**config.mk**
```make
export PLATFORM = ihp-sg13g2
export DESIGN_NAME = snake_body_engine
export DESIGN_NICKNAME = d
export VERILOG_FILES = /design/src/rtl/snake_body_engine.sv
export SDC_FILE = /design/constraint.sdc
export NUM_CORES = 2
export LEC_CHECK = 0
export ABC_AREA = 0
export BUFFER_PORTS_ARGS = -buffer_cell sg13g2_buf_2
export CAP_MARGIN = 30
export CORE_UTILIZATION = 35
export CTS_CLUSTER_DIAMETER = 80
export DETAILED_ROUTE_END_ITERATION = 7
export PLACE_DENSITY = 0.61
export SLEW_MARGIN = 20
export SYNTH_ARGS = -nofsm -noshare
export SYNTH_HDL_FRONTEND = slang
export SYNTH_SLANG_ARGS = --single-unit
```
**constraint.sdc**
```tcl
create_clock -name master_clk -period 4.4 [get_ports master_clk]
set_input_delay 0.66 -clock master_clk [delete_from_list [all_inputs] [get_ports master_clk]]
set_output_delay 0.66 -clock master_clk [all_outputs]
set_load 0.005 [all_outputs]
```
**src/rtl/snake_body_engine.sv**
```systemverilog
// rtl/snake_body_engine.sv - snake segment list: step FSM, body collision scan, registered read port
// Optional: define SNAKE_WRAP_EN to wrap the head around the borders instead of dying.
module snake_body_engine #(
  parameter int MAX_LEN = 128,
  parameter int CELL    = 10,
  parameter int X_MIN   = 10,
  parameter int X_MAX   = 620,
  parameter int Y_MIN   = 10,
  parameter int Y_MAX   = 460,
  parameter int START_X = 320,
  parameter int START_Y = 240
) (
  input  logic       master_clk,
  input  logic       B_reset_n,
  input  logic       start,
  input  logic       step,
  input  logic [4:0] dir,
  input  logic       grow,
  input  logic [6:0] rd_idx,
  output logic [9:0] rd_x,
  output logic [8:0] rd_y,
  output logic       rd_valid,
  output logic [9:0] head_x,
  output logic [8:0] head_y,
  output logic [7:0] length,
  output logic       busy,
  output logic       dead,
  output logic       step_done
);

  localparam int PW = $clog2(MAX_LEN);
  localparam logic [4:0] D_UP = 5'b00010, D_LEFT = 5'b00100, D_DOWN = 5'b01000, D_RIGHT = 5'b10000;

  typedef enum logic [2:0] {S_INIT, S_IDLE, S_MOVE, S_SCAN, S_DONE} state_t;

  state_t          state_q, state_d;
  logic [PW-1:0]   ptr_q, ptr_d;
  logic [9:0]      head_x_q, head_x_d;
  logic [8:0]      head_y_q, head_y_d;
  logic [7:0]      len_q, len_d;
  logic [7:0]      scan_i_q, scan_i_d;
  logic [4:0]      last_dir_q, last_dir_d;
  logic            grow_pend_q, grow_pend_d;
  logic            dead_q, dead_d;
  logic            busy_q, busy_d;
  logic            step_done_q, step_done_d;
  logic [9:0]      rd_x_q, rd_x_d;
  logic [8:0]      rd_y_q, rd_y_d;
  logic            rd_valid_q, rd_valid_d;

  logic [18:0]     mem_q [MAX_LEN];
  logic            wr_en;
  logic [PW-1:0]   wr_addr, scan_addr, rd_addr;
  logic [18:0]     wr_data;

  logic [10:0]     nx, wx;
  logic [9:0]      ny, wy;
  logic            border_dead, dir_ok, scan_hit;
  logic [4:0]      dir_opp;

  // Next head computed on widened coordinates so a step below zero is not aliased to a legal value
  always_comb begin
    nx = {1'b0, head_x_q};
    ny = {1'b0, head_y_q};
    case (last_dir_q)
      D_UP:    ny = ny - 10'(CELL);
      D_DOWN:  ny = ny + 10'(CELL);
      D_LEFT:  nx = nx - 11'(CELL);
      default: nx = nx + 11'(CELL);
    endcase
`ifdef SNAKE_WRAP_EN
    wx = (nx < 11'(X_MIN)) ? 11'(X_MAX) : (nx > 11'(X_MAX)) ? 11'(X_MIN) : nx;
    wy = (ny < 10'(Y_MIN)) ? 10'(Y_MAX) : (ny > 10'(Y_MAX)) ? 10'(Y_MIN) : ny;
    border_dead = 1'b0;
`else
    wx = nx;
    wy = ny;
    border_dead = (nx < 11'(X_MIN)) || (nx > 11'(X_MAX)) || (ny < 10'(Y_MIN)) || (ny > 10'(Y_MAX));
`endif
  end

  always_comb begin
    dir_opp   = {last_dir_q[2], last_dir_q[1], last_dir_q[4], last_dir_q[3], 1'b0};
    dir_ok    = (dir == D_UP || dir == D_LEFT || dir == D_DOWN || dir == D_RIGHT) && (dir != dir_opp);
    scan_addr = ptr_q + scan_i_q[PW-1:0];
    scan_hit  = (mem_q[scan_addr] == {head_x_q, head_y_q});
    rd_addr   = ptr_q + rd_idx[PW-1:0];
  end

  always_comb begin
    state_d     = state_q;
    ptr_d       = ptr_q;
    head_x_d    = head_x_q;
    head_y_d    = head_y_q;
    len_d       = len_q;
    scan_i_d    = scan_i_q;
    last_dir_d  = dir_ok ? dir : last_dir_q;
    grow_pend_d = grow_pend_q | (start & grow);
    dead_d      = dead_q;
    busy_d      = busy_q;
    step_done_d = 1'b0;
    wr_en       = 1'b0;
    wr_addr     = ptr_q - 1'b1;
    wr_data     = {wx[9:0], wy[8:0]};

    case (state_q)
      S_INIT: begin
        state_d = S_IDLE;
      end
      S_IDLE: begin
        if (step && !dead_q) begin
          state_d = S_MOVE;
          busy_d  = 1'b1;
        end
      end
      S_MOVE: begin
        ptr_d    = ptr_q - 1'b1;
        wr_en    = 1'b1;
        head_x_d = wx[9:0];
        head_y_d = wy[8:0];
        if (grow_pend_q && len_q < 8'(MAX_LEN)) len_d = len_q + 8'd1;
        grow_pend_d = start & grow;
        if (border_dead) dead_d = 1'b1;
        scan_i_d = 8'd1;
        if (len_d == 8'd1) begin
          state_d     = S_DONE;
          step_done_d = 1'b1;
        end else begin
          state_d = S_SCAN;
        end
      end
      S_SCAN: begin
        if (scan_hit) dead_d = 1'b1;
        if (scan_i_q == len_q - 8'd1) begin
          state_d     = S_DONE;
          step_done_d = 1'b1;
        end else begin
          scan_i_d = scan_i_q + 8'd1;
        end
      end
      S_DONE: begin
        busy_d  = 1'b0;
        state_d = S_IDLE;
      end
      default: state_d = S_INIT;
    endcase

    // Holding in INIT rewrites segment 0 so a later growth finds the start cell behind the head
    if (!start || state_q == S_INIT) begin
      ptr_d       = '0;
      head_x_d    = 10'(START_X);
      head_y_d    = 9'(START_Y);
      len_d       = 8'd1;
      scan_i_d    = 8'd0;
      last_dir_d  = D_RIGHT;
      grow_pend_d = 1'b0;
      dead_d      = 1'b0;
      busy_d      = 1'b0;
      step_done_d = 1'b0;
      wr_en       = 1'b1;
      wr_addr     = '0;
      wr_data     = {10'(START_X), 9'(START_Y)};
      if (!start) state_d = S_INIT;
    end

    rd_valid_d = ({1'b0, rd_idx} < len_q);
    if (!rd_valid_d) begin
      rd_x_d = 10'd700;
      rd_y_d = 9'd500;
    end else if (rd_idx == 7'd0) begin
      rd_x_d = head_x_q;
      rd_y_d = head_y_q;
    end else begin
      {rd_x_d, rd_y_d} = mem_q[rd_addr];
    end
  end

  always_ff @(posedge master_clk or negedge B_reset_n) begin
    if (!B_reset_n) begin
      state_q     <= S_INIT;
      ptr_q       <= '0;
      head_x_q    <= 10'(START_X);
      head_y_q    <= 9'(START_Y);
      len_q       <= 8'd1;
      scan_i_q    <= 8'd0;
      last_dir_q  <= D_RIGHT;
      grow_pend_q <= 1'b0;
      dead_q      <= 1'b0;
      busy_q      <= 1'b0;
      step_done_q <= 1'b0;
      rd_x_q      <= 10'd700;
      rd_y_q      <= 9'd500;
      rd_valid_q  <= 1'b0;
    end else begin
      state_q     <= state_d;
      ptr_q       <= ptr_d;
      head_x_q    <= head_x_d;
      head_y_q    <= head_y_d;
      len_q       <= len_d;
      scan_i_q    <= scan_i_d;
      last_dir_q  <= last_dir_d;
      grow_pend_q <= grow_pend_d;
      dead_q      <= dead_d;
      busy_q      <= busy_d;
      step_done_q <= step_done_d;
      rd_x_q      <= rd_x_d;
      rd_y_q      <= rd_y_d;
      rd_valid_q  <= rd_valid_d;
    end
  end

  always_ff @(posedge master_clk) begin
    if (wr_en) mem_q[wr_addr] <= wr_data;
  end

  assign rd_x      = rd_x_q;
  assign rd_y      = rd_y_q;
  assign rd_valid  = rd_valid_q;
  assign head_x    = head_x_q;
  assign head_y    = head_y_q;
  assign length    = len_q;
  assign busy      = busy_q;
  assign dead      = dead_q;
  assign step_done = step_done_q;

endmodule

```
==> flow_summary.json <==
{
  "synth_warnings": 1,
  "setup_viol": 0,
  "die_h_um": 835.1,
  "cts_sinks": 2246,
  "clockBufferDepth": 4,
  "cp.required_ns": 4.72,
  "reg2reg_to": "dead$_DFFE_PN0P_",
  "syn_avg_cell_area_um2": 21.90,
  "htreeDepth": 6,
  "clk_latency_ns": 0.47,
  "synth.distinct_cells": 41,
  "drt-vias-per-instance": 6.718,
  "violations": "fanout limit",
  "metal2_length_mm": 269.0,
  "grt_pass1_vias": 89910,
  "cp_slowest_cell": "o21ai_1",
  "synth_top_cell_by_area": "dfrbpq_1",
  "synth_area_leaders": "dfrbpq_1, mux4_1, o21ai_1",
  "dr_wl_metal4_mm": 22.59,
  "wire_per_inst_um": 42.62,
  "initial_utilization_pct": 35.13,
  "critPathTopFamily": "compound AO/OA/AOI/OAI gates",
  "final.setup_skew_ns": 0.02860,
  "regToRegSetupSlack_ns": 0.50,
  "worstPathArrival_ns": 4.22,
  "taps": 0,
  "drv_fanout": 2,
  "placed_cell_area_um2": 240200,
  "crit_path_frequent_cell": "o21ai_1",
  "post_cts_resized": 0,
  "dp_hpwl_mm": 448.6,
  "crit_chain": "a22oi_1, o21ai_1, nand3_1, buf_1, nand2_2, buf_8, buf_2, buf_4, mux4_1, mux4_1, or2_1, a221oi_1, o21ai_1, a221oi_1, nand4_1, o21ai_1",
  "core_um2": 637800,
  "holdPathEnd": "busy$_DFFE_PN0P_",
  "grt_overflow": 0,
  "wl_metal3_mm": 268.3,
  "p_leak_nw": 25260,
  "dp_worst_setup_slack_ns": 0.7248,
  "total_power_mw": 50.79,
  "cts_tree": "done",
  "vias": 89420,
  "root_buffer": "buf_16",
  "worst-setup-path-type": "reg2reg",
  "cts_setup_buffers": 0,
  "setup_ws_ns": 0.5018,
  "port_buffers": 64,
  "fin_area_um2": 258400,
  "max_freq_mhz": 256.5,
  "finalNonFillerCells": 13310,
  "synthFlopType": "dfrbpq_1",
  "route.detailed.drc": 0,
  "slew_viol_final": 0,
  "finalWirelength_mm": 567.3,
  "synth_seq_cells": 2246,
  "status": "finished, violations left",
  "grt_max_degree": 9,
  "finalHoldViolations": 0,
  "nets": 13260,
  "area_growth_syn_to_layout_pct": 15.30,
  "dp.cells": 12880,
  "die_width_um": 835.1,
  "hold-worst-slack_ns": 0.2912,
  "synth.top_cell.area_share_pct": 49.10,
  "worst_pin_slew_ns": 0.9704,
  "max_stage_delay_ns": 0.42,
  "reg2regPathDepth": 16,
  "tns_ns": 0,
  "r2r-start": "scan_i_q[1]$_DFFE_PN0P_",
  "final_antenna_net_count": 0,
  "maxCapViolCount": 0,
  "drive_above_1_share_pct": 5.953,
  "fin_crit_sh_pct": 88.60,
  "clkTransAtPathRegs_ns": 0.02,
  "maxSlewHeadroom_pct": 61.30,
  "min_path_type": "reg2reg",
  "cp-end-kind": "flip-flop",
  "syn_inst": 10230,
  "power_density_nw_per_um2": 196.6,
  "grt_antenna_before_repair": 20,
  "top_level_ports": 67,
  "drt_iter0_drc": 5788,
  "cts_buffers": 358,
  "whs_path_depth": 2,
  "grt_setup_unrepaired": "no",
  "cp-start-kind": "flip-flop",
  "worst-path-buf-inv": 4,
  "die_area_um2": 697400,
  "rows": 211,
  "grt_pass1_wl_mm": 789.4,
  "ir_drop_mv": 10.35,
  "worstHoldStart": "busy$_DFFE_PN0P_",
  "min_period_ns": 3.898,
  "post-route-util_pct": 40.51,
  "critPathMaxFanout": 8,
  "place.gp.congestion": 0.5753,
  "synth_area_um2": 224100,
  "yosysSeqAreaShare_pct": 49.10,
  "track_usage_pct": 10.06,
  "first_pass_iters": 6,
  "holdBufCountCts": 0
}
==> where the power goes <==
part	switching, mW	total [mW]	internal [mW]
Combinational	1.34	3.04	1.70
Sequential	0.0865	28.0	27.9
Clock	6.73	19.8	13.0
==> cell usage in the layout, fill, tap and decap left out, types with 22 or more instances in the layout <==
cell type	n
nor2b_1	26
buf_8	23
nor2_1	295
buf_4	62
and2_1	31
nand3_1	87
a221oi_1	37
nand2b_1	26
dfrbpq_1	2246
o21ai_1	1893
nor3_1	38
nand2_1	1964
buf_2	290
buf_1	1384
a21oi_1	214
buf_16	393
tiehi	2176
antennanp	22
mux4_1	1362
mux2_1	382
inv_1	118
xnor2_1	73
==> synthesized netlist by cell type (38+ instances only) <==
| library cell | count |
|---|---|
| dfrbpq_1 | 2246 |
| nand2_1 | 1964 |
| o21ai_1 | 1893 |
| mux4_1 | 1362 |
| buf_1 | 469 |
| buf_2 | 453 |
| mux2_1 | 382 |
| nor2_1 | 295 |
| buf_4 | 285 |
| a21oi_1 | 214 |
| inv_1 | 112 |
| nand3_1 | 87 |
| xnor2_1 | 73 |
| buf_8 | 71 |
| nor3_1 | 38 |
==> cell type report <==
type | instances | area (um^2)
fill | 37410 | 379500
antenna | 22 | 119.8
tie | 2179 | 15810
timing repair buffer | 1757 | 14070
clock inverter | 14 | 101.6
inverter | 114 | 627.8
multi-input combinational | 6583 | 99710
sequential | 2246 | 110000
clock buffer | 395 | 17870
==> per-layer routing <==
metal	part of all wire, %	track usage (%)
Metal5	1.3	0.4093
Metal3	47	17.55
Metal2	47	22.17
Metal4	4.0	0.4098
==> sequential cells by signal (all words and copies together) (netlist names) <==
signal and flops:
busy 1, rd_valid 1, mem_q 2176, grow_pend_q 1, rd_x 9, length 8
head_x 9, dead 1, state_q 3, head_y 8, scan_i_q 8, last_dir_q 5
ptr_q 7, rd_y 9
==> cells by family (layout without fill, tap and decap cells) <==
family	count (synthesis)	in the layout	synth area share [%]
simple gates	2574	2574	8.727
flops	2246	2246	49.10
compound gates	2174	2174	8.931
mux	1744	1744	26.25
buf+inv	1400	2280	6.389
xor+xnor	91	91	0.5895
other cells	2	2201	0.006478
==> worst register-to-register path, delay by kind of cell, from the launching register on <==
kind	cells	stage delay, ns
AOI/OAI and AO/OA	6	1.57
and+or+nand+nor	4	0.69
buffers and inverters	4	0.68
muxes	2	0.55
DFF	1	0.28
==> worst max path at each step <==
stage / slack [ns] / from / cells after the start / to
global placement: 0.60 / scan_i_q[1]$_DFFE_PN0P_ / 16 / dead$_DFFE_PN0P_
global route: 0.36 / scan_i_q[1]$_DFFE_PN0P_ / 16 / dead$_DFFE_PN0P_
floorplan: 1.86 / rd_idx[0] / 12 / rd_x[9]$_DFF_PN1_
finish: 0.50 / scan_i_q[1]$_DFFE_PN0P_ / 16 / dead$_DFFE_PN0P_
detailed placement: 0.72 / scan_i_q[1]$_DFFE_PN0P_ / 16 / dead$_DFFE_PN0P_
CTS: 0.66 / scan_i_q[1]$_DFFE_PN0P_ / 16 / dead$_DFFE_PN0P_
Power figures use the tool's default switching activity.
